===== config.mk =====
export PLATFORM = ihp-sg13g2
export DESIGN_NAME = reg_stack
export DESIGN_NICKNAME = d
export VERILOG_FILES = /design/src/rtl/reg_stack_pkg.sv /design/src/rtl/word_reg.sv /design/src/rtl/reg_stack.sv
export SDC_FILE = /design/constraint.sdc
export NUM_CORES = 1
export LEC_CHECK = 0
export ABC_AREA = 1
export BUFFER_PORTS_ARGS = -buffer_cell sg13g2_buf_2
export CAP_MARGIN = 30
export CORE_MARGIN = 24
export CORE_UTILIZATION = 64
export CTS_CLUSTER_SIZE = 4
export DETAILED_ROUTE_END_ITERATION = 10
export PLACE_DENSITY = 0.86
export SYNTH_ARGS = -nofsm -noshare
export SYNTH_HDL_FRONTEND = slang
export SYNTH_SLANG_ARGS = --single-unit

===== constraint.sdc =====
create_clock -name clk -period 3.6 [get_ports clk]
set_clock_uncertainty 0.15 [all_clocks]
set_input_delay 0.36 -clock clk [delete_from_list [all_inputs] [get_ports clk]]
set_output_delay 0.36 -clock clk [all_outputs]
set_load 0.02 [all_outputs]

===== src/rtl/reg_stack_pkg.sv =====
// Shared definitions for the LIFO register stack: {push,pop} op encoding and count sizing.
package reg_stack_pkg;

   localparam logic [1:0] OP_NONE = 2'b00;
   localparam logic [1:0] OP_POP  = 2'b01;
   localparam logic [1:0] OP_PUSH = 2'b10;
   localparam logic [1:0] OP_REPL = 2'b11;

   // Count must represent 0..DEPTH inclusive.
   function automatic int unsigned cnt_w(input int unsigned depth);
      return $clog2(depth + 1);
   endfunction

endpackage


===== src/rtl/word_reg.sv =====
// Load-enabled storage word with no reset; contents are qualified by the stack count.
module word_reg #(
   parameter int unsigned WIDTH = 16
) (
   input  logic             clk,
   input  logic             load,
   input  logic [WIDTH-1:0] d,
   output logic [WIDTH-1:0] q
);

   always_ff @(posedge clk) begin
      if (load) q <= d;
   end

endmodule


===== src/rtl/reg_stack.sv =====
// LIFO register stack with push/pop/replace, registered top-of-stack and sticky error flag.
module reg_stack
   import reg_stack_pkg::*;
#(
   parameter int unsigned WIDTH = 16,
   parameter int unsigned DEPTH = 8
) (
   input  logic                      clk,
   input  logic                      rst_n,
   input  logic [WIDTH-1:0]          in,
   input  logic                      push,
   input  logic                      pop,
   input  logic                      clr,
   output logic [WIDTH-1:0]          out,
   output logic [cnt_w(DEPTH)-1:0]   count,
   output logic                      empty,
   output logic                      full,
   output logic                      err
);

   localparam int unsigned CW = cnt_w(DEPTH);
   localparam int unsigned IW = $clog2(DEPTH);

   logic [WIDTH-1:0] mem [DEPTH];
   logic [DEPTH-1:0] load;
   logic             we;
   logic [IW-1:0]    widx;
   logic [IW-1:0]    ridx;
   logic [WIDTH-1:0] rd_data;
   logic [CW-1:0]    count_nxt;
   logic [WIDTH-1:0] out_nxt;
   logic             err_nxt;
   logic [1:0]       op;

   assign op    = {push, pop};
   assign empty = (count == '0);
   assign full  = (count == CW'(DEPTH));

   for (genvar i = 0; i < int'(DEPTH); i++) begin : g_word
      word_reg #(.WIDTH(WIDTH)) u_word (
         .clk  (clk),
         .load (load[i]),
         .d    (in),
         .q    (mem[i])
      );
   end

   // One-hot write decode of the write index.
   always_comb begin
      load = '0;
      for (int i = 0; i < int'(DEPTH); i++) begin
         if (we && (widx == IW'(i))) load[i] = 1'b1;
      end
   end

   // Entry just below the top becomes the new top on a pop.
   always_comb begin
      ridx    = IW'(count - CW'(2));
      rd_data = '0;
      for (int i = 0; i < int'(DEPTH); i++) begin
         if (ridx == IW'(i)) rd_data = mem[i];
      end
   end

   always_comb begin
      count_nxt = count;
      out_nxt   = out;
      err_nxt   = err;
      we        = 1'b0;
      widx      = IW'(count);
      if (clr) begin
         count_nxt = '0;
         out_nxt   = '0;
         err_nxt   = 1'b0;
      end else begin
         case (op)
            OP_PUSH: begin
               if (full) begin
                  err_nxt = 1'b1;
               end else begin
                  we        = 1'b1;
                  count_nxt = count + CW'(1);
                  out_nxt   = in;
               end
            end
            OP_POP: begin
               if (empty) begin
                  err_nxt = 1'b1;
               end else if (count == CW'(1)) begin
                  count_nxt = '0;
                  out_nxt   = '0;
               end else begin
                  count_nxt = count - CW'(1);
                  out_nxt   = rd_data;
               end
            end
            OP_REPL: begin
               we      = 1'b1;
               out_nxt = in;
               if (empty) begin
                  count_nxt = CW'(1);
               end else begin
                  widx = IW'(count - CW'(1));
               end
            end
            default: ;
         endcase
      end
   end

   always_ff @(posedge clk or negedge rst_n) begin
      if (!rst_n) begin
         count <= '0;
         out   <= '0;
         err   <= 1'b0;
      end else begin
         count <= count_nxt;
         out   <= out_nxt;
         err   <= err_nxt;
      end
   end

endmodule

==> results.md, run 1 <==
* Outcome: complete, but fails checks
* Total number of vias at 7452
* H-tree Lvls at 5
* IO buf count at 43
* Residual DRC at 0
* Design area at 17700 um^2
* Worst hold start: in[8]
* Power Dens Cells at 364.6 nW/um^2
* Final Power at 6.452 mW
* Post-detailed-route count of antenna-violating nets at 0
* Syn_area_per_cell at 14.50 um^2
* Routed length per instance at 24.50 um
* Initial antenna violation count at 0
* Die ar. at 40530 um^2
* Fmax at 410.8 MHz
* Max Slew Vio Count at 0
* Unrepaired setup endpoints after global routing: false
* Metal2 WL at 15440 um
* Synth-to-Final Area Change at 17.62%
* Total track usage at 10.73%
* CTS Sinks at 149
* Clock period minus final worst setup slack at 2.434 ns
* HP Class: in2reg
* Worst Tran Pin Value at 0.3118 ns
* Uppermost routed layer: Metal5
* Die Width at 201.3 um
* Sequential fraction of the synthesis area at 48.51%
* Vias in the first global route at 7476
* Non-Filler Instances at 1298
* Top cells by area, synth: dfrbpq_1, nand2_1, nand3_1, nand2_2, buf_8
* Critical path required time at 3.70 ns
* WHS at 0.02716 ns
* Endpoints failing hold at 0
* Max-Cap Viols at 0
* Max Fanout on Critical Path at 8
* WL final at 31810 um
* Cell breakdown of the critical path: buf_1 > buf_1 > nor3_1 > nand2_1 > nand2_1 > nand2_1 > nand2_1 > nor2_2 > buf_1 > buf_1 > buf_1 > buf_1 > buf_1 > nand3_1 > nand2_2
* Worst reg-to-reg path cell count at 15
* Worst-path clk slew at 0.03 ns
* Crit. End Element: flop
* DP HPWL at 23750 um
* Most frequent cells in the layout: nand2_1, nand3_1, dfrbpq_1, tiehi, nand2_2
* Cell Area, Synth at 15050 um^2
* Post-CTS Setup Bufs at 0
* Worst stage delay on the critical path at 0.19 ns
* Placer congestion estimate at 0.4864
* Site Rows at 39
* Total grt overflow at 0
* Slowest cell on crit path: buf_1
* Worst slack, placed at 1.286 ns
* Failing checks: max-fanout violations
* Leak at 423.9 nW
* Dpl cells at 1237
* Synth warnings at 1
* Largest net degree at the start of global routing at 17
* Synth area leader: dfrbpq_1
* First-pass GRT wire length at 49690 um
* Avg Vias per Cell at 5.741
* Diodes inserted at 0
* Slew HR at 87.56%
* Yosys reg bits at 149
* Cells after Synth at 1038
* Commonest non-fill, non-tap cell in the layout: nand2_1
* Worst Path Arrival at 2.53 ns
* Fin crit share at 67.62%
* Max-fanout violation count at 1
* R2R Path End: g_word[6].u_word.q[8]
* WS Path Type: reg2reg
* Final worst setup slack at 1.166 ns
* Clk Latency, worst-skew pair at 0.37 ns
* Clock buffer depth at 3
* Reg-to-reg startpoint: count[2]
* Metal3 Wirelength at 14020 um
* Worst R2R Setup Slack at 1.17 ns
* Area after DPL at 16120 um^2
* Num CTS Buffers at 49
* Worst Hold End: g_word[1].u_word.q[8]
* Die H at 201.3 um
* Synth unique cells at 27
* Startpoint Class: flop
* Setup violators final at 0
* Initial core utilization at 66.66%
* Most used cell, CP: buf_1
* Fin nets at 1310
* Synth top area share at 48.51%
* Tap cells at 0
* Core Util, Final at 78.40%
* Largest vdd supply drop at 10.64 mV
* Drt pass-1 iters at 5
* Hold Crit Depth at 3
* CTS Root Cell: buf_8
* Core area at 22570 um^2
* Setup TNS at 0 ns
* Fillers at 965
* Fraction of layout cells with a size suffix above 1 at 17.64%
* Metal4 WL post-DR at 2229 um
* I/O Pins at 44
* CTS tree: done
* Starting DRT DRC Count at 593
[where the power goes]
part / switching, mW / internal [mW] / total, mW
sequential: 0.267 / 3.13 / 3.39
combinational: 0.740 / 0.406 / 1.15
clock: 0.587 / 1.33 / 1.91
[Yosys cell counts, drive strengths merged]
cell type	n
buf	76
xnor2	1
nand2b	1
a21oi	3
inv	12
tiehi	1
nand3	167
nor2b	4
nand3b	1
nand2	558
nor2	51
dfrbpq	149
o21ai	7
nor3	4
a21o	1
and2	1
nand4	1
[per-layer routing]
layer   track usage [%]  vias to the layer above
Metal1                -                     3768
Metal2            26.42                     3332
Metal3            17.16                      343
Metal4           0.3759                        9
Metal5                0                        -
[worst max-delay path by stage]
stage / start / endpoint / slack (ns) / depth (start not counted)
4_1_cts: count[2] / g_word[6].u_word.q[8] / 1.22 / 15
3_3_place_gp: count[2] / g_word[6].u_word.q[11] / 1.40 / 15
6_report: count[2] / g_word[6].u_word.q[8] / 1.17 / 15
5_1_grt: count[2] / g_word[6].u_word.q[8] / 1.03 / 15
3_5_place_dp: count[2] / g_word[6].u_word.q[11] / 1.29 / 15
2_1_floorplan: count[1] / g_word[6].u_word.q[10] / 2.12 / 14
[registers in the layout, summed over array words and instances (netlist names)]
signal and flops:
out 16, count 4, err 1, g_word.u_word.q 128
[what timing repair did]
action                     in CTS  in global routing
hold endpoints to repair        1                  0
resized for setup               0                  0
setup endpoints to repair       0                  0
hold buffers                    1                  0
[critical path, delay by kind of cell (launching register included)]
family	cells	cell delay, ns
buffers and inverters	7	1.24
AND/OR/NAND/NOR	8	0.76
flip-flops	1	0.18
[cell type report]
type,instances,area [um^2],share of cell area [%]
multi-input cells,800,6655,37.60
tie cells,128,929.0,5.249
clock buffers,49,1504,8.499
flip-flops and latches,149,7299,41.24
clock inverters,11,59.88,0.3383
repair buffers,149,1168,6.602
inverters,12,81.65,0.4613
[logic make-up after synthesis]
kind of cell / share of synthesized area, %
other: 0.04823
buffers and inverters: 7.211
AO/OA/AOI/OAI: 0.7235
XOR/XNOR: 0.09647
flip-flops: 48.51
AND/OR/NAND/NOR: 43.41
Note: power is estimated with default switching activity, not from simulation.
==> run 2, diff against run 1 <==
- CORE_UTILIZATION: 64 -> 61
- PLACE_DENSITY: 0.86 -> 0.82
- clock period: 3.6 -> 2.3 ns (I/O delays scaled with it)
==> results.md, run 2 (synthesis results as in run 1) <==
* Outcome: complete, but fails checks
* Failing checks: max-fanout violations
* Crit. End Element: flop
* WL final at 32420 um
* Worst-path clk slew at 0.03 ns
* Cts repair resizes at 0
* Reg-to-reg startpoint: count[1]
* Residual DRC at 0
* Max-Cap Viols at 0
* Die H at 205.1 um
* Vias in the first global route at 7574
* Final worst setup slack at 0.2241 ns
* I/O Pins at 44
* Switching Share at 24.63%
* Synth-to-Final Area Change at 19.72%
* Max reg flops at 128
* Clk network pwr share at 29.6%
* Diodes inserted at 0
* Design area at 18010 um^2
* First-pass GRT wire length at 50860 um
* HP Class: in2reg
* Setup TNS at 0 ns
* Max-fanout violation count at 1
* Starting DRT DRC Count at 633
* Biggest register: g_word.u_word.q
* Fmax at 481.7 MHz
* Worst Path Arrival at 2.17 ns
* Fraction of layout cells with a size suffix above 1 at 17.77%
* Slew HR at 85.41%
* Crit. Startpoint: count[1]
* Endpoints failing hold at 0
* Clock buffer depth at 3
* Final Power at 10.12 mW
* Total track usage at 10.54%
* Worst slack, placed at 0.3306 ns
* Startpoint Class: flop
* H-tree Lvls at 5
* WS Path Type: reg2reg
* Largest net degree at the start of global routing at 17
* Unrepaired setup endpoints after global routing: false
* Fillers at 1095
* Worst Tran Pin Value at 0.3658 ns
* Avg Vias per Cell at 5.668
* Fin nets at 1329
* Core area at 23730 um^2
* Commonest non-fill, non-tap cell in the layout: nand2_1
* Combinational fraction of design power at 18.0%
* Critical path required time at 2.40 ns
* Largest vdd supply drop at 7.655 mV
* Site Rows at 40
* Max Fanout on Critical Path at 8
* Worst hold start: push
* Initial core utilization at 63.40%
* Num CTS Buffers at 49
* DP HPWL at 24020 um
* Max Slew Vio Count at 0
* Power Dens Cells at 561.7 nW/um^2
* Die Width at 205.1 um
* Total number of vias at 7465
* Fin crit share at 90.26%
* IO buf count at 43
* CTS tree: done
* Routed length per instance at 24.62 um
* Post-detailed-route count of antenna-violating nets at 0
* Clk Latency, worst-skew pair at 0.37 ns
* Area after DPL at 16140 um^2
* Internal power at 7.626 mW
* Setup violators final at 0
* Tap cells at 0
* CTS Root Cell: buf_8
* Initial antenna violation count at 0
* P_sw at 2.493 mW
* Placer congestion estimate at 0.5001
* Largest registers: g_word.u_word.q (128), out (16), count (4)
* Leak at 470.5 nW
* Drt pass-1 iters at 5
* Clock period minus final worst setup slack at 2.076 ns
* Total grt overflow at 0
* Die ar. at 42050 um^2
* Most frequent cells in the layout: nand2_1, nand3_1, dfrbpq_1, tiehi, nand2_2
* # hold bufs at CTS at 19
* Post-CTS Setup Bufs at 0
* Power share of the sequential group at 52.3%
* CTS Sinks at 149
run 2: metrics by stage:
| stage | instances | hold WS [ns] | utilization [%] |
|---|---|---|---|
| after floorplan | 1165 | 0.1154 | - |
| after global placement | 1238 | 0.1241 | 68.00 |
| after detailed placement | 1238 | 0.1275 | 68.00 |
| after CTS | 1317 | 0.04002 | 75.90 |
| after global routing | 1317 | 0.06627 | 75.90 |
| final | 1317 | 0.07819 | 75.90 |
run 2: layer usage:
metal | wire, um | track usage [%] | vias up
Metal5 | 32 | 0 | -
Metal4 | 2033 | 0.3253 | 4
Metal3 | 14230 | 16.71 | 313
Metal2 | 16130 | 26.17 | 3338
Metal1 | - | - | 3810
run 2: final timing paths:
| kind | end | slack, ns | cells past startpoint |
|---|---|---|---|
| hold / removal | count[0] | 0.08 | 5 |
| min in group asynchronous | out[7] | 0.28 | 2 |
| setup reg to reg | g_word[5].u_word.q[3] | 0.22 | 12 |
| max in group asynchronous | count[3] | 1.23 | 4 |
| hold reg to reg | g_word[2].u_word.q[5] | 0.13 | 2 |
| setup / recovery | g_word[5].u_word.q[3] | 0.22 | 12 |
run 2: area by class of cell:
class                   count  area [um^2]  area share, %
multi-input cells         800         6655          36.95
repair buffers            168         1484          8.239
flip-flops and latches    149         7299          40.52
tie cells                 128        929.0          5.157
clock inverters            11        59.88         0.3324
inverters                  12        81.65         0.4533
clock buffers              49         1504          8.350
run 2: worst max-delay path, stage by stage (launching register included):
cell and delay [ns]:
dfrbpq_1 0.23, buf_1 0.18, nor3_1 0.10, nand2_1 0.10, nand2_1 0.09, nand2_1 0.05, nand2_1 0.12, nor2_2 0.25
buf_2 0.21, buf_1 0.13, buf_1 0.17, nand3_1 0.11, nand2_1 0.07
run 2: power groups by stage:
stage                     logic [mW]  clock network, mW  registers, mW
after floorplan                 1.35                  0           5.23
after global placement          1.70                  0           5.28
after detailed placement        1.76                  0           5.31
after CTS                       1.80               3.01           5.29
after global routing            2.03               3.14           5.36
final                           1.83               3.00           5.29
==> run 3, diff against run 2 <==
- CORE_MARGIN: 24 -> unset
==> results.md, run 3 (synthesis results as in run 1) <==
* Setup TNS at 0 ns
* Dpl cells at 1241
* Internal power at 7.627 mW
* IO buf count at 43
* Worst Path Arrival at 2.08 ns
* Max reg flops at 128
* Tap cells at 0
* Leak at 501.6 nW
* Max-fanout violation count at 1
* Biggest register: g_word.u_word.q
* Avg Vias per Cell at 5.679
* Routed length per instance at 23.81 um
* Slew HR at 84.16%
* Clk network pwr share at 29.6%
* Num CTS Buffers at 49
* I/O Pins at 44
* Largest registers: g_word.u_word.q (128), out (16), count (4)
* P_sw at 2.504 mW
* Residual DRC at 0
* Vias in the first global route at 7477
* Largest net degree at the start of global routing at 17
* CTS Root Cell: buf_8
* Total track usage at 11.58%
* Clk Latency, worst-skew pair at 0.37 ns
* Most frequent cells in the layout: nand2_1, nand3_1, dfrbpq_1, tiehi, nand2_2
* Fmax at 502.9 MHz
* Worst Tran Pin Value at 0.3973 ns
* Site Rows at 41
* Max Fanout on Critical Path at 8
* Post-CTS Setup Bufs at 0
* Die H at 192.1 um
* H-tree Lvls at 5
* Placer congestion estimate at 0.4667
* Worst-path clk slew at 0.03 ns
* Crit. End Element: flop
* Total number of vias at 7496
* Fin nets at 1332
* Cts repair resizes at 0
* Switching Share at 24.72%
* Fin crit share at 86.45%
* Power Dens Cells at 562.1 nW/um^2
* Combinational fraction of design power at 18.1%
* Largest vdd supply drop at 9.812 mV
* CTS tree: done
* WL final at 31430 um
* Clock buffer depth at 3
* Non-Filler Instances at 1320
* Total grt overflow at 0
* Post-detailed-route count of antenna-violating nets at 0
* HP Class: in2reg
* Outcome: complete, but fails checks
* Unrepaired setup endpoints after global routing: false
* Critical path required time at 2.40 ns
* Diodes inserted at 0
* Startpoint Class: flop
* WS Path Type: reg2reg
* Die ar. at 36890 um^2
* Max-Cap Viols at 0
* Synth-to-Final Area Change at 19.78%
* Fraction of layout cells with a size suffix above 1 at 17.42%
* # hold bufs at CTS at 19
* Initial core utilization at 62.05%
* Setup violators final at 0
* Failing checks: max-fanout violations
* Power share of the sequential group at 52.3%
* Endpoints failing hold at 0
* Starting DRT DRC Count at 581
* Fillers at 1152
* Initial antenna violation count at 0
* Die Width at 192.1 um
* Drt pass-1 iters at 4
* Max Slew Vio Count at 0
* CTS Sinks at 149
* Core area at 24250 um^2
* First-pass GRT wire length at 49010 um
* Clock period minus final worst setup slack at 1.988 ns
* DP HPWL at 23050 um
* Commonest non-fill, non-tap cell in the layout: nand2_1
==> run 3: changes by cell type in the layout (fill, tap and decap cells not counted) <==
cell,change
buf_1,+7
buf_2,-3
buf_4,-1
==> run 3: per-stage QoR <==
step           cell area [um^2]  utilization (%)  setup slack [ns]  total power, mW  hold WS, ns
2_1_floorplan             15970                -            0.8235            6.584       0.1154
3_5_place_dp              16150            66.59            0.3883            7.071       0.1287
3_3_place_gp              16150            66.59            0.4456            6.989       0.1257
4_1_cts                   18020            74.32            0.3334            10.11      0.03730
6_report                  18020            74.32            0.3117            10.13      0.06651
5_1_grt                   18020            74.32            0.1289            10.54      0.06652
==> run 3: critical path, cell delays in order, from the launching register on <==
cell,delay (ns)
dfrbpq_1,0.19
buf_1,0.20
nor3_1,0.12
nand2_1,0.09
nand2_1,0.08
nand2_1,0.04
nand2_1,0.09
nor2_2,0.17
buf_2,0.17
buf_1,0.17
buf_1,0.20
nand3_1,0.12
nand2_1,0.06
==> run 3: layout make-up <==
type                       instances  area (um^2)  area share, %
inverter                          12        81.65         0.4530
clock inverter                    11        59.88         0.3322
clock buffer                      49         1504          8.346
multi-input combinational        800         6655          36.93
tie                              128        929.0          5.155
timing repair buffer             171         1493          8.286
sequential                       149         7299          40.50
==> run 3: path summary, 6_finish.rpt <==
path | start | end | slack (ns) | cells past startpoint
setup reg to reg | count[0] | g_word[5].u_word.q[9] | 0.31 | 12
setup / recovery | count[0] | g_word[5].u_word.q[9] | 0.31 | 12
min in group asynchronous | rst_n | out[14] | 0.28 | 2
hold reg to reg | g_word[7].u_word.q[9] | g_word[7].u_word.q[9] | 0.14 | 2
hold / removal | push | count[0] | 0.07 | 5
max in group asynchronous | rst_n | out[15] | 1.18 | 4
==> run 3: power groups by stage <==
stage | logic, mW | clock network (mW) | registers, mW
floorplan | 1.35 | 0 | 5.23
global placement | 1.71 | 0 | 5.28
detailed placement | 1.76 | 0 | 5.31
CTS | 1.81 | 3.01 | 5.29
global route | 2.04 | 3.13 | 5.37
finish | 1.84 | 3.00 | 5.30
==> run 3: metal layers <==
| metal | global-route usage (%) | up-vias | routed length [um] |
|---|---|---|---|
| Metal1 | - | 3816 | - |
| Metal2 | 27.94 | 3380 | 15400 |
| Metal3 | 18.99 | 289 | 14160 |
| Metal4 | 0.3030 | 11 | 1792 |
| Metal5 | 0 | - | 83 |
